$ cat config.mk
export PLATFORM = ihp-sg13g2
export DESIGN_NAME = sram_port_ctrl
export DESIGN_NICKNAME = d
export VERILOG_FILES = /design/src/rtl/sram_port_pkg.sv /design/src/rtl/resp_fifo2.sv /design/src/rtl/sram_port_ctrl.sv
export SDC_FILE = /design/constraint.sdc
export NUM_CORES = 1
export LEC_CHECK = 0
export BUFFER_PORTS_ARGS = -buffer_cell sg13g2_buf_2
export CAP_MARGIN = 10
export CORE_AREA = 24 24 217 201
export CTS_CLUSTER_DIAMETER = 200
export CTS_CLUSTER_SIZE = 8
export DETAILED_ROUTE_END_ITERATION = 6
export DIE_AREA = 0 0 241 225
export PLACE_DENSITY_LB_ADDON = 0.12
export SLEW_MARGIN = 40
export SYNTH_ARGS = -nofsm -noshare
export SYNTH_HDL_FRONTEND = slang
export SYNTH_SLANG_ARGS = --single-unit
export TNS_END_PERCENT = 10
$ cat constraint.sdc
create_clock -name clk_i -period 1.2 [get_ports clk_i]
set_input_delay 0.06 -clock clk_i [delete_from_list [all_inputs] [get_ports clk_i]]
set_output_delay 0.06 -clock clk_i [all_outputs]
set_load 0.02 [all_outputs]
$ cat src/rtl/sram_port_pkg.sv
// sram_port_pkg: shared types and default sizing for the SRAM port controller.
// Contents: controller FSM state enum, default macro geometry, response buffer depth.
// No logic; imported by sram_port_ctrl and resp_fifo2.
package sram_port_pkg;

  typedef enum logic [1:0] {
    INIT  = 2'd0,
    SCRUB = 2'd1,
    RUN   = 2'd2
  } state_e;

  localparam int SRAM_DEPTH  = 512;
  localparam int SRAM_ADDR_W = 9;
  localparam int SRAM_DATA_W = 64;
  localparam int SRAM_MASK_W = 8;

  // Response buffer depth; the read credit limit is tied to this value.
  localparam int RESP_DEPTH  = 2;
  localparam int RESP_CNT_W  = $clog2(RESP_DEPTH + 1);

endpackage

$ cat src/rtl/resp_fifo2.sv
// resp_fifo2: 2-entry read-response buffer between the SRAM read port and the consumer.
// Latency: pushed data is visible at the head the cycle after the push.
// Backpressure: none internally; the caller's credit logic guarantees no push when full
//               unless a pop happens in the same cycle.
// Ports: clk_i/rst_i (async, active-high), push_i/push_data_i, pop_i, cnt_o (0..2), head_o.
module resp_fifo2
  import sram_port_pkg::*;
#(
  parameter int DATA_W = SRAM_DATA_W
) (
  input  logic                  clk_i,
  input  logic                  rst_i,
  input  logic                  push_i,
  input  logic [DATA_W-1:0]     push_data_i,
  input  logic                  pop_i,
  output logic [RESP_CNT_W-1:0] cnt_o,
  output logic [DATA_W-1:0]     head_o
);

  logic [DATA_W-1:0]     mem_q [RESP_DEPTH];
  logic                  rd_ptr_q;
  logic                  wr_ptr_q;
  logic [RESP_CNT_W-1:0] cnt_q;
  logic [RESP_CNT_W-1:0] cnt_d;

  always_comb begin
    cnt_d = cnt_q;
    if (push_i && !pop_i) begin
      cnt_d = cnt_q + RESP_CNT_W'(1);
    end else if (pop_i && !push_i) begin
      cnt_d = cnt_q - RESP_CNT_W'(1);
    end
  end

  always_ff @(posedge clk_i or posedge rst_i) begin
    if (rst_i) begin
      rd_ptr_q <= 1'b0;
      wr_ptr_q <= 1'b0;
      cnt_q    <= '0;
    end else begin
      if (push_i) wr_ptr_q <= ~wr_ptr_q;
      if (pop_i)  rd_ptr_q <= ~rd_ptr_q;
      cnt_q <= cnt_d;
    end
  end

  // Storage needs no reset: cnt_q qualifies every entry. When full, a push
  // overwrites the slot being popped in the same cycle, whose data has
  // already been consumed from head_o.
  always_ff @(posedge clk_i) begin
    if (push_i) mem_q[wr_ptr_q] <= push_data_i;
  end

  assign cnt_o  = cnt_q;
  assign head_o = mem_q[rd_ptr_q];

endmodule

$ cat src/rtl/sram_port_ctrl.sv
// sram_port_ctrl: ready/valid front-end for a 1W/1R synchronous-read SRAM macro.
// Latency: write commits at the end of the fire cycle; read fires in N, resp_valid in N+2.
// Backpressure: reads stall (req_ready low) when 2 responses are buffered or owed; writes never stall.
// Ports: clk_i, rst_i (async, active-high); req_* request channel; resp_* response channel;
//        scrub_busy_o; W0_* SRAM write port; R0_* SRAM read port (R0_data_i valid the cycle after R0_en_o).
// Build option: SRAM_PORT_CTRL_SCRUB_EN zero-fills the array after reset before accepting traffic.
module sram_port_ctrl
  import sram_port_pkg::*;
#(
  parameter int DEPTH  = SRAM_DEPTH,
  parameter int ADDR_W = SRAM_ADDR_W,
  parameter int DATA_W = SRAM_DATA_W,
  parameter int MASK_W = SRAM_MASK_W
) (
  input  logic              clk_i,
  input  logic              rst_i,
  input  logic              req_valid_i,
  output logic              req_ready_o,
  input  logic              req_write_i,
  input  logic [ADDR_W-1:0] req_addr_i,
  input  logic [DATA_W-1:0] req_data_i,
  input  logic [MASK_W-1:0] req_mask_i,
  output logic              resp_valid_o,
  input  logic              resp_ready_i,
  output logic [DATA_W-1:0] resp_data_o,
  output logic              scrub_busy_o,
  output logic              W0_en_o,
  output logic [ADDR_W-1:0] W0_addr_o,
  output logic [DATA_W-1:0] W0_data_o,
  output logic [MASK_W-1:0] W0_mask_o,
  output logic              R0_en_o,
  output logic [ADDR_W-1:0] R0_addr_o,
  input  logic [DATA_W-1:0] R0_data_i
);

  if (($clog2(DEPTH) != ADDR_W) || ((DATA_W % MASK_W) != 0)) begin : g_cfg_err
    $error("sram_port_ctrl: ADDR_W must be clog2(DEPTH) and DATA_W a multiple of MASK_W");
  end

  state_e                state_q;
  logic                  inflight_q;
  logic                  inflight_d;
  logic [RESP_CNT_W-1:0] cnt;
  logic                  pop;
  logic                  read_ok;
  logic                  fire;

`ifdef SRAM_PORT_CTRL_SCRUB_EN
  localparam logic [ADDR_W-1:0] LAST_ADDR = ADDR_W'(DEPTH - 1);
  logic [ADDR_W-1:0] scrub_cnt_q;
  logic              scrub_busy_q;
`endif

  assign pop = resp_valid_o && resp_ready_i;

  // Buffered + owed responses, net of the one leaving this cycle, must leave
  // room for one more. Compared as cnt + inflight < RESP_DEPTH + pop so the
  // arithmetic never goes negative.
  assign read_ok = ({1'b0, cnt} + {{RESP_CNT_W{1'b0}}, inflight_q})
                   < ((RESP_CNT_W + 1)'(RESP_DEPTH) + {{RESP_CNT_W{1'b0}}, pop});

  assign req_ready_o = (state_q == RUN) && (req_write_i || read_ok);
  assign fire        = req_valid_i && req_ready_o;
  assign inflight_d  = fire && !req_write_i;

  always_ff @(posedge clk_i or posedge rst_i) begin
    if (rst_i) begin
      state_q      <= INIT;
      inflight_q   <= 1'b0;
`ifdef SRAM_PORT_CTRL_SCRUB_EN
      scrub_cnt_q  <= '0;
      scrub_busy_q <= 1'b0;
`endif
    end else begin
      inflight_q <= inflight_d;
      case (state_q)
`ifdef SRAM_PORT_CTRL_SCRUB_EN
        INIT: begin
          state_q      <= SCRUB;
          scrub_busy_q <= 1'b1;
        end
        SCRUB: begin
          if (scrub_cnt_q == LAST_ADDR) begin
            state_q      <= RUN;
            scrub_busy_q <= 1'b0;
          end else begin
            scrub_cnt_q <= scrub_cnt_q + ADDR_W'(1);
          end
        end
`else
        INIT:    state_q <= RUN;
`endif
        RUN:     state_q <= RUN;
        default: state_q <= INIT;
      endcase
    end
  end

  // Write port: request pass-through in RUN, overridden by the scrubber.
  always_comb begin
    W0_en_o   = fire && req_write_i;
    W0_addr_o = req_addr_i;
    W0_data_o = req_data_i;
    W0_mask_o = req_mask_i;
`ifdef SRAM_PORT_CTRL_SCRUB_EN
    if (state_q == SCRUB) begin
      W0_en_o   = 1'b1;
      W0_addr_o = scrub_cnt_q;
      W0_data_o = '0;
      W0_mask_o = '1;
    end
`endif
  end

  assign R0_en_o   = fire && !req_write_i;
  assign R0_addr_o = req_addr_i;

`ifdef SRAM_PORT_CTRL_SCRUB_EN
  assign scrub_busy_o = scrub_busy_q;
`else
  assign scrub_busy_o = 1'b0;
`endif

  // Macro read data is valid exactly one cycle after R0_en, i.e. while inflight_q is set.
  resp_fifo2 #(
    .DATA_W (DATA_W)
  ) u_resp_fifo (
    .clk_i       (clk_i),
    .rst_i       (rst_i),
    .push_i      (inflight_q),
    .push_data_i (R0_data_i),
    .pop_i       (pop),
    .cnt_o       (cnt),
    .head_o      (resp_data_o)
  );

  assign resp_valid_o = (cnt != '0);

endmodule

# Word-level counts from Yosys, hierarchy flattened
# Memory sizes are Yosys's and may differ from the RTL's.
# Index checks and enable logic that the tools add are counted.
[totals] ram_bits=128 word_cells=34 romBits=0 regBits=7 memories=1 latch_bits=0
[op_classes] addsub=4 magnitude_cmp=1 div=0 eq_ne=1 mul=0 bitwise=2 muxes=5 shift=0 n_reduce_logical=15
[memory_table] memory="u_resp_fifo.mem_q" words=2 word_bits=64 rd=1 rd_ports_with_merged_regs=0 write_ports=1 line="resp_fifo2.sv:20" source="logic [DATA_W-1:0] mem_q [RESP_DEPTH];"
[ops] operator="logical AND 1 bit" n=7
[ops] operator="two-way mux 2 bit" n=3
[ops] operator="nonzero test 2 bit" n=2
[ops] operator="adder 2 x 1 -> 3 bit" n=1
[ops] operator="adder 2 x 1 -> 3 bit, first input constant" n=1
[ops] operator="logical NOT 1 bit" n=3
[ops] operator="less-than comparator 3 bit" n=1
[ops] operator="adder 2 x 1 -> 2 bit, second input constant" n=1
[ops] operator="== test 2 bit, second input constant" n=1
[ops] operator="logical NOT 2 bit" n=1
[ops] operator="two-way mux 1 bit" n=2
[ops] operator="inverter 1 bit" n=2
[ops] operator="OR reduction 2 bit" n=1
[ops] operator="subtractor 2 x 1 -> 2 bit, second input constant" n=1
[ops] operator="logical OR 1 bit" n=1

# Longest topological paths before layout
# Gate-level depths: netlist (run 1).
[logic_depth] ltp_word=8 ltp_mapped=5

# Modules after synthesis
# From an unflattened synthesis (run 1), not the netlist that was laid out.
[unflattened] cells_unflattened=470 hier_area_um2=11624.8
[by_module_without_submodules] module="resp_fifo2" instances=1 cells_each=358 seq_area_each_um2=6466.5 area_each_um2=10690.4
[by_module_without_submodules] module="sram_port_ctrl" instances=1 cells_each=112 seq_area_each_um2=98.0 area_each_um2=934.4

# Worst setup path after synthesis (run 1)
# Ideal clock, no wire load.
[synth_timing] path_type="register to register" startpoint="register inflight_q" endpoint="memory u_resp_fifo.mem_q[0][0] (netlist bit)" arrival_time_ns=0.756 synth_period_minus_slack_ns=0.877 setup_slack_ns=0.323 path_stages_with_launch=6 t_required_ns=1.078 setup_time_ns=0.122 path_cell_list="dfrbpq_1 -> buf_16 -> nor2b_2 -> buf_16 -> buf_16 -> mux2_1"
[synth_between] elab_chain_len=2
[synth_lines] element="start: declaration" line="sram_port_ctrl.sv:41" source="logic inflight_q;"
[synth_lines] element="start signal: assignment" line="sram_port_ctrl.sv:75" source="inflight_q <= inflight_d;"
[synth_lines] element="two-way mux 1 bit" line="resp_fifo2.sv:51" source="if (push_i) mem_q[wr_ptr_q] <= push_data_i;"
[synth_lines] element="two-way mux 1 bit (not written as such)" line="resp_fifo2.sv:51"
[synth_lines] element="end: declaration" line="resp_fifo2.sv:20"
# No other way between the ends.

# Worst setup path after layout (run 1)
[layout_timing] startpoint="register u_resp_fifo.cnt_q[0] (netlist: u_resp_fifo.cnt_o[0])" endpoint="output port R0_en_o"
[layout_between] elab_chain_len=8 elab_cells_between_ends=9 classes_between="2 x add/sub; 1 x order compare; 6 x reduce/logical"
[layout_lines] element="start: declaration" line="resp_fifo2.sv:23" source="logic [RESP_CNT_W-1:0] cnt_q;"
[layout_lines] element="start signal: assignment" line="resp_fifo2.sv:43" source="cnt_q <= cnt_d;"
[layout_lines] element="nonzero test 2 bit" line="sram_port_ctrl.sv:137" source="assign resp_valid_o = (cnt != '0);"
[layout_lines] element="logical AND 1 bit" line="sram_port_ctrl.sv:54" source="assign pop = resp_valid_o && resp_ready_i;"
[layout_lines] element="adder 2 x 1 -> 3 bit" line="sram_port_ctrl.sv:60" source="< ((RESP_CNT_W + 1)'(RESP_DEPTH) + {{RESP_CNT_W{1'b0}}, pop});"
[layout_lines] element="less-than comparator 3 bit *" line="sram_port_ctrl.sv:60"
[layout_lines] element="logical OR 1 bit *" line="sram_port_ctrl.sv:62" source="assign req_ready_o = (state_q == RUN) && (req_write_i || read_ok);"
[layout_lines] element="logical AND 1 bit *" line="sram_port_ctrl.sv:62"
[layout_lines] element="logical AND 1 bit *" line="sram_port_ctrl.sv:63" source="assign fire = req_valid_i && req_ready_o;"
[layout_lines] element="logical AND 1 bit *" line="sram_port_ctrl.sv:115" source="assign R0_en_o = fire && !req_write_i;"
[layout_lines] element="end: declaration" line="sram_port_ctrl.sv:31" source="output logic R0_en_o,"
# Mark *: on every way between the ends. The rest lies on a longest branch, timed or not.

==> flow_summary.ini, run 1 <==
[power]
p_switching_mw = 4.864
p_clk_share_pct = 26.0
p_seq_share_pct = 45.3
pwr-share-comb_pct = 28.7
p_leak_nw = 1261
swShare_pct = 22.73
ir_drop_mv = 19.82
intPower_mw = 16.54
p_per_area_nw_per_um2 = 1365

[critical_path]
worst_path_max_delay_cell = dfrbpq_1
critPathArrivalTime_ns = 1.06
startpoint_type = flop
crit_path_max_incr_delay_ns = 0.19
crit_path_max_fanout = 4
crit_required_ns = 1.14
crit_path_end_kind = output pin
crit_type = reg2out
crit_chain = nor2b_2, o21ai_1, and3_1, buf_2

[clock_network]
h-tree-depth = 5
root_buffer = buf_8
cts_max_path_buffers = 3
clock_latency_ns = 0.36
cts_buffers = 49
cts_tree = built
path_clk_slew_ns = 0.03
cts_sinks = 134

[outcome]
violations = max-fanout violations
outcome = finished, violations left

[route]
via_count = 3902
drc_errors = 0
vias_per_cell = 5.048
metal2_length_um = 11450
metal3_length_um = 9833
first_pass_iters = 4
ant_nets = 0
routed.top_layer = Metal4
drt_iter0_drc = 72
wl_per_cell_um = 27.81
wl_um = 21500
wl_metal4_um = 216

[die]
rows = 46
die_h_um = 225
dieArea_um2 = 54230
boundaryPins = 309
die_w_um = 241
initial_core_util_pct = 34.50
tap_cells = 0
core_um2 = 33550

[timing]
drv_fanout = 1
slew_headroom_pct = 92.92
whs_ns = 0.03965
fmax_mhz = 893.4
finalClockSkew_ns = 0.004626
period_needed_ns = 1.119
hold_viol = 0
slew_violations = 0
rsz0062_at_grt = yes
final-setup-viol-count = 0
worstMarginPinSlew_ns = 0.1776
post-route-period-util_pct = 93.28

[grt]
first_global_vias = 4578
groute.usage.overall_pct = 5.377
antenna_found_initial = 0
grt_pass1_wl_um = 32650
grt_max_degree = 17
grt_overflow = 0

[placement]
gp_congestion = 0.5357
hpwl_um = 16370
port_buffers = 136

[layout]
final_layout_size_suffix_gt1_share_pct = 28.46
finish.utilization_pct = 46.73
fin_nets = 919
antenna_cells = 0
area_growth_pct = 35.46

[synth]
synth_top_area_share_pct = 56.72
netlist_area_um2 = 11570
synthDistinctLibCells = 25
netlist_top_cells_area = dfrbpq_1 57%, mux2_1 29%, buf_1 5.8%
synth.ff_latch_count = 134
ys_warn_count = 1
syn_area_per_cell_um2 = 24.84
synth-seq-area-share_pct = 56.72
synthCells = 466
synth.largest_area_cell = dfrbpq_1

[hold_path]
hold_path_class = in2async

[job]
cap_violations = 0
-- metal layers --
metal   up-vias  track usage, %
Metal1     2123               -
Metal2     1733           12.44
Metal3       46           9.144
Metal4        0          0.2629
Metal5        -               0
-- power groups by stage --
stage	Sequential, mW	Clock [mW]	Combinational [mW]
global route	9.90	5.90	6.64
detailed placement	9.76	0	5.68
floorplan	9.50	0	4.08
finish	9.70	5.56	6.14
global placement	9.71	0	5.67
CTS	9.74	5.67	5.99
-- path summary, 6_finish.rpt --
kind / from / to / slack, ns / cells after the start
worst max-delay path: u_resp_fifo.cnt_o[0] / R0_en_o / 0.08 / 4
worst min-delay path: rst_i / state_q[1] / 0.04 / 2
worst max register to register: u_resp_fifo.cnt_o[0] / inflight_q / 0.12 / 4
worst min register to register: u_resp_fifo.mem_q[1][10] / u_resp_fifo.mem_q[1][10] / 0.31 / 1
max in group asynchronous: rst_i / u_resp_fifo.wr_ptr_q / 1.14 / 2
min in group clk_i: req_data_i[23] / W0_data_o[23] / 0.12 / 0
-- cells in the mapped netlist (all sizes together) --
cell / instances
a21oi: 1
a22oi: 1
and2: 1
and3: 2
buf: 114
dfrbpq: 134
inv: 1
mux2: 192
nand2: 3
nand2b: 2
nor2: 1
nor2b: 5
o21ai: 3
or2: 1
tiehi: 1
tielo: 1
xnor2: 2
xor2: 1
-- through the flow --
step	setup TNS [ns]	setup slack, ns	power (mW)	cell area (µm²)	instances
final	0	0.08066	21.40	15680	773
after global routing	-0.04137	-0.03147	22.43	15680	773
after CTS	-0.2701	-0.02951	21.40	15520	771
after detailed placement	0	0.2356	15.44	12820	649
after global placement	0	0.2417	15.38	12820	649
after floorplan	0	0.3226	13.57	12500	594
-- layout make-up --
| type | instances | area [µm²] |
|---|---|---|
| multi-input combinational | 215 | 3729 |
| clock buffer | 49 | 1504 |
| tie | 130 | 943.5 |
| fill | 1874 | 17870 |
| inverter | 1 | 5.443 |
| clock inverter | 6 | 32.66 |
| timing repair buffer | 238 | 2898 |
| sequential | 134 | 6566 |
-- kinds of logic after synthesis --
logic type / Yosys count / share of synthesized area (%)
other: 2 / 0.1254
AND/OR/NAND/NOR: 15 / 1.238
buffers and inverters: 115 / 10.97
XOR/XNOR: 3 / 0.3762
AO/OA/AOI/OAI: 5 / 0.4073
multiplexers: 192 / 30.16
flip-flops: 134 / 56.72
-- registers in the layout, summed over array words and instances, names as in the netlist --
signal                flops
state_q                   1
inflight_q                1
u_resp_fifo.mem_q       128
u_resp_fifo.rd_ptr_q      1
u_resp_fifo.cnt_o         2
u_resp_fifo.wr_ptr_q      1
-- layout by cell type, fill, tap and decap left out, drive strengths merged, types with 2 or more instances in the layout --
cell type	synthesis	layout
buf	114	220
o21ai	3	3
and3	2	2
inv	1	7
nand2b	2	2
xnor2	2	2
mux2	192	192
dlygate4sd3	0	67
tiehi	1	129
nand2	3	3
nor2b	5	5
dfrbpq	134	134
-- repair_timing --
| item | CTS | global route |
|---|---|---|
| resized for setup | 16 | 16 |
| hold endpoints to repair | 132 | 0 |
| setup endpoints to repair | 51 | 52 |
| pin swaps | 0 | 1 |
| setup buffers | 0 | 2 |
| hold buffers | 67 | 0 |
-- critical path: cells and delay by family (launching register included) --
kind / cells / cell delay, ns
AOI/OAI and AO/OA: 1 / 0.13
and+or+nand+nor: 2 / 0.27
buffers and inverters: 1 / 0.11
DFF: 1 / 0.19
Note: power is estimated with default switching activity, not from simulation.
==> inputs of run 2 (changes only) <==
Settings changed: CORE_AREA 24 24 217 201 to 24 24 196 182, DIE_AREA 0 0 241 225 to 0 0 220 206.
Clock period 1.2 ns to 0.93 ns, I/O delays scaled along.
==> flow_summary.ini, run 2 (synthesized netlist as in run 1, its figures left out) <==
[outcome]
outcome = finished, violations left
violations = max-fanout violations, negative setup slack

[grt]
groute.usage.overall_pct = 6.938
antenna_found_initial = 0
grt_overflow = 0
first_global_vias = 4621
grt_max_degree = 17
grt_pass1_wl_um = 34740

[clock_network]
cts_buffers = 49
cts_sinks = 134
h-tree-depth = 5
cts_max_path_buffers = 3
cts_tree = built
root_buffer = buf_8
path_clk_slew_ns = 0.02
clock_latency_ns = 0.36

[route]
via_count = 3974
vias_per_cell = 5.088
first_pass_iters = 4
ant_nets = 0
wl_per_cell_um = 30.51
wl_um = 23830
drc_errors = 0
drt_iter0_drc = 101

[placement]
gp_congestion = 0.5351
place_ws_ns = 0.01785
port_buffers = 136
hpwl_um = 18220

[timing]
rsz0062_at_grt = yes
post-route-period-util_pct = 120.6
setup_ws_ns = -0.1916
slew_violations = 0
finalClockSkew_ns = 0.003998
fmax_mhz = 891.6
hold_viol = 0
worstMarginPinSlew_ns = 0.1725
period_needed_ns = 1.122
drv_fanout = 1
final-setup-viol-count = 75
slew_headroom_pct = 93.12

[layout]
fin_nets = 927
nFillCells = 1254
layout_common_cells = 184 x mux2_1, 132 x dfrbpq_1, 129 x tiehi, 121 x buf_2, 74 x buf_8
final_layout_size_suffix_gt1_share_pct = 30.22
largest_register = u_resp_fifo.mem_q
area_growth_pct = 40.15
layout_commonest_cell = mux2_1
finish.utilization_pct = 60.91
antenna_cells = 0
largest_reg_flops = 128

[critical_path]
r2r_setup_slack_ns = -0.01
critPathArrivalTime_ns = 1.08
crit_required_ns = 0.88
crit_path_end_kind = output pin
crit_type = reg2out
crit_path_max_fanout = 4
startpoint_type = flop

[die]
boundaryPins = 309
rows = 41
die_w_um = 220
dieArea_um2 = 45320
die_h_um = 206
core_um2 = 26630
tap_cells = 0
initial_core_util_pct = 43.46

[power]
p_leak_nw = 820.8
ir_drop_mv = 12.94
power_mw = 28.81
p_per_area_nw_per_um2 = 1776

[hold_path]
hold_path_class = in2async

[job]
cap_violations = 0
run 2: changes by cell type in the layout (fill, tap and decap cells not counted):
cell      change
dfrbpq_1      -1
dfrbpq_2      +1
buf_2        -23
buf_16        +2
buf_1         -3
mux2_1        -4
buf_8        +23
mux2_2        +4
buf_4         +9
run 2: area by class of cell:
cell class | count | area, µm² | area share, %
Inverter | 1 | 5.443 | 0.03356
Clock buffer | 49 | 1504 | 9.273
Timing Repair Buffer | 246 | 3431 | 21.15
Clock inverter | 6 | 32.66 | 0.2013
Sequential cell | 134 | 6568 | 40.49
Multi-Input combinational cell | 215 | 3736 | 23.03
Tie cell | 130 | 943.5 | 5.817
run 2: metrics by stage:
| step | hold WS (ns) | std cells | cell area, µm² | setup TNS, ns |
|---|---|---|---|---|
| final | 0.02112 | 781 | 16220 | -10.91 |
| after global placement | 0.09308 | 652 | 13020 | 0 |
| after detailed placement | 0.09308 | 652 | 13020 | 0 |
| after floorplan | 0.1612 | 594 | 12500 | 0 |
| after global routing | 0.02692 | 781 | 16220 | -17.14 |
| after CTS | 0.004986 | 780 | 15980 | -13.26 |
run 2: worst paths after layout:
path	from	endpoint	depth (start not counted)
max	u_resp_fifo.rd_ptr_q	resp_data_o[41]	4
min	rst_i	u_resp_fifo.cnt_o[1]	2
max reg2reg	inflight_q	u_resp_fifo.mem_q[0][19]	4
min reg2reg	u_resp_fifo.wr_ptr_q	u_resp_fifo.wr_ptr_q	1
max in group asynchronous	rst_i	u_resp_fifo.wr_ptr_q	2
min in group clk_i	resp_ready_i	u_resp_fifo.cnt_o[0]	4
run 2: layer usage:
metal	global-route usage, %	routed length [µm]	up-vias
Metal5	0	0	-
Metal4	0.4302	325	0
Metal3	11.66	10730	34
Metal2	16.17	12780	1805
Metal1	-	-	2135
run 2: critical path, stage by stage (launching register included):
cell      delay (ns)
dfrbpq_2        0.23
buf_8           0.11
buf_1           0.08
mux2_1          0.18
buf_2           0.11
run 2: where the power goes:
part	internal, mW	switching (mW)
registers	11.6	0.976
clock network	5.11	2.05
logic	5.60	3.46
run 2: repair_timing:
action,CTS,global route
endpoints found under the setup margin,67,88
hold buffers,67,0
setup buffers,6,1
gates resized for setup,33,24
hold endpoints to repair,132,0
==> inputs of run 3 (changes only) <==
Settings changed: REMOVE_ABC_BUFFERS set to 1.
==> flow_summary.ini, run 3 (synthesized netlist as in run 1, its figures left out) <==
[layout]
final_layout_size_suffix_gt1_share_pct = 29.58
area_growth_pct = 40.84
fin_nets = 927
multi_input_area_um2 = 3734
nFillCells = 1253
layout_common_cells = 187 x mux2_1, 133 x dfrbpq_1, 129 x tiehi, 117 x buf_2, 79 x buf_8
finish.utilization_pct = 61.21
finalInstanceArea_um2 = 16300
largest_reg_flops = 128
layout_commonest_cell = mux2_1
antenna_cells = 0
regArea_um2 = 6566
largest_register = u_resp_fifo.mem_q

[timing]
slew_headroom_pct = 93.14
rsz0062_at_grt = yes
post-route-period-util_pct = 122.0
finalClockSkew_ns = 0.003137
setup_ws_ns = -0.2049
worstMarginPinSlew_ns = 0.1721
final-setup-viol-count = 66
slew_violations = 0
hold_viol = 0
fmax_mhz = 881.1
period_needed_ns = 1.135
drv_fanout = 1

[power]
ir_drop_mv = 14.05
p_per_area_nw_per_um2 = 1773
p_leak_nw = 817.5

[hold_path]
hold_path_class = in2async

[outcome]
outcome = finished, violations left
violations = max-fanout violations, negative setup slack

[placement]
hpwl_um = 22410
placed_area_um2 = 13090
gp_congestion = 0.5412
port_buffers = 136

[critical_path]
crit_path_end_kind = output pin
crit_type = reg2out
startpoint_type = flop
r2r-end = u_resp_fifo.mem_q[0][42]
r2r_setup_slack_ns = 0.02
r2r-start = inflight_q
critPathArrivalTime_ns = 1.09
crit_required_ns = 0.88
reg2regPathDepth = 4
crit_path_max_fanout = 8

[route]
via_count = 4148
metal2_length_um = 12410
drc_errors = 0
ant_nets = 0
metal3_length_um = 13260
wl_per_cell_um = 37.18
wl_um = 29040
first_pass_iters = 4
vias_per_cell = 5.311
wl_metal4_um = 262
drt_iter0_drc = 158

[job]
cap_violations = 0

[grt]
groute.usage.overall_pct = 8.527
grt_overflow = 0
grt_max_degree = 17
first_global_vias = 4901
grt_pass1_wl_um = 40830
antenna_found_initial = 0

[die]
die_h_um = 206
rows = 41
boundaryPins = 309
initial_core_util_pct = 43.46
die_w_um = 220
core_um2 = 26630
dieArea_um2 = 45320
tap_cells = 0

[clock_network]
root_buffer = buf_8
path_clk_slew_ns = 0.02
h-tree-depth = 5
clock_latency_ns = 0.36
cts_tree = built
cts_sinks = 134
cts_buffers = 49
cts_max_path_buffers = 3
==> run 3: cell count changes in the layout (fill, tap and decap cells not counted), moves of 2 or more <==
cell	change
buf_1	+2
buf_2	-4
buf_4	-4
buf_8	+5
mux2_1	+3
mux2_2	-3
==> run 3: worst max-delay path by stage <==
| stage | startpoint | to | slack, ns | depth (start not counted) |
|---|---|---|---|---|
| 3_3_place_gp | inflight_q | u_resp_fifo.mem_q[0][19] | 0.04 | 4 |
| 5_1_grt | u_resp_fifo.rd_ptr_q | resp_data_o[45] | -0.30 | 4 |
| 4_1_cts | u_resp_fifo.rd_ptr_q | resp_data_o[40] | -0.25 | 4 |
| 6_report | u_resp_fifo.rd_ptr_q | resp_data_o[45] | -0.20 | 4 |
| 2_1_floorplan | inflight_q | u_resp_fifo.mem_q[0][41] | -0.86 | 2 |
| 3_5_place_dp | inflight_q | u_resp_fifo.mem_q[1][35] | 0.01 | 5 |
==> run 3: what timing repair did <==
action                                  CTS  global route
endpoints found under the hold margin   132             0
pin swaps                                 1             0
endpoints found under the setup margin   66            97
hold buffers                             67             0
setup buffers                             3             4
gates cloned                              0             0
gates resized for setup                  26            20
==> run 3: layout make-up <==
cell class / instances / area share (%)
clock buffer: 49 / 9.228
clock inverter: 6 / 0.2004
sequential: 134 / 40.28
timing repair buffer: 246 / 21.56
multi-input combinational: 215 / 22.91
inverter: 1 / 0.03339
tie: 130 / 5.788
==> run 3: metrics by stage <==
stage	hold slack (ns)	power (mW)	setup TNS (ns)	setup WS, ns	instances
after floorplan	0.09300	17.02	-119.43	-0.8565	480
after global placement	0.09311	20.10	0	0.04000	652
after detailed placement	0.09311	20.25	0	0.01350	652
after CTS	-0.005624	28.44	-14.37	-0.2531	777
after global routing	0.01078	30.18	-17.10	-0.2982	781
final	0.01673	28.90	-11.43	-0.2049	781
==> run 3: per-layer routing <==
metal   global-route usage [%]  vias to the layer above  share of wire, %
Metal5                   3.296                        -                11
Metal4                  0.2542                       58              0.90
Metal2                   15.52                     1881                43
Metal3                   14.68                       71                46
Metal1                       -                     2138                 -
==> run 3: worst max-delay path, stage by stage (launching register included) <==
cell,delay [ns]
dfrbpq_2,0.24
buf_8,0.12
buf_1,0.08
mux2_1,0.17
buf_2,0.11
==> run 3: power breakdown <==
part / switching (mW) / internal (mW)
Sequential: 0.929 / 11.6
Combinational: 3.49 / 5.69
Clock: 2.07 / 5.11
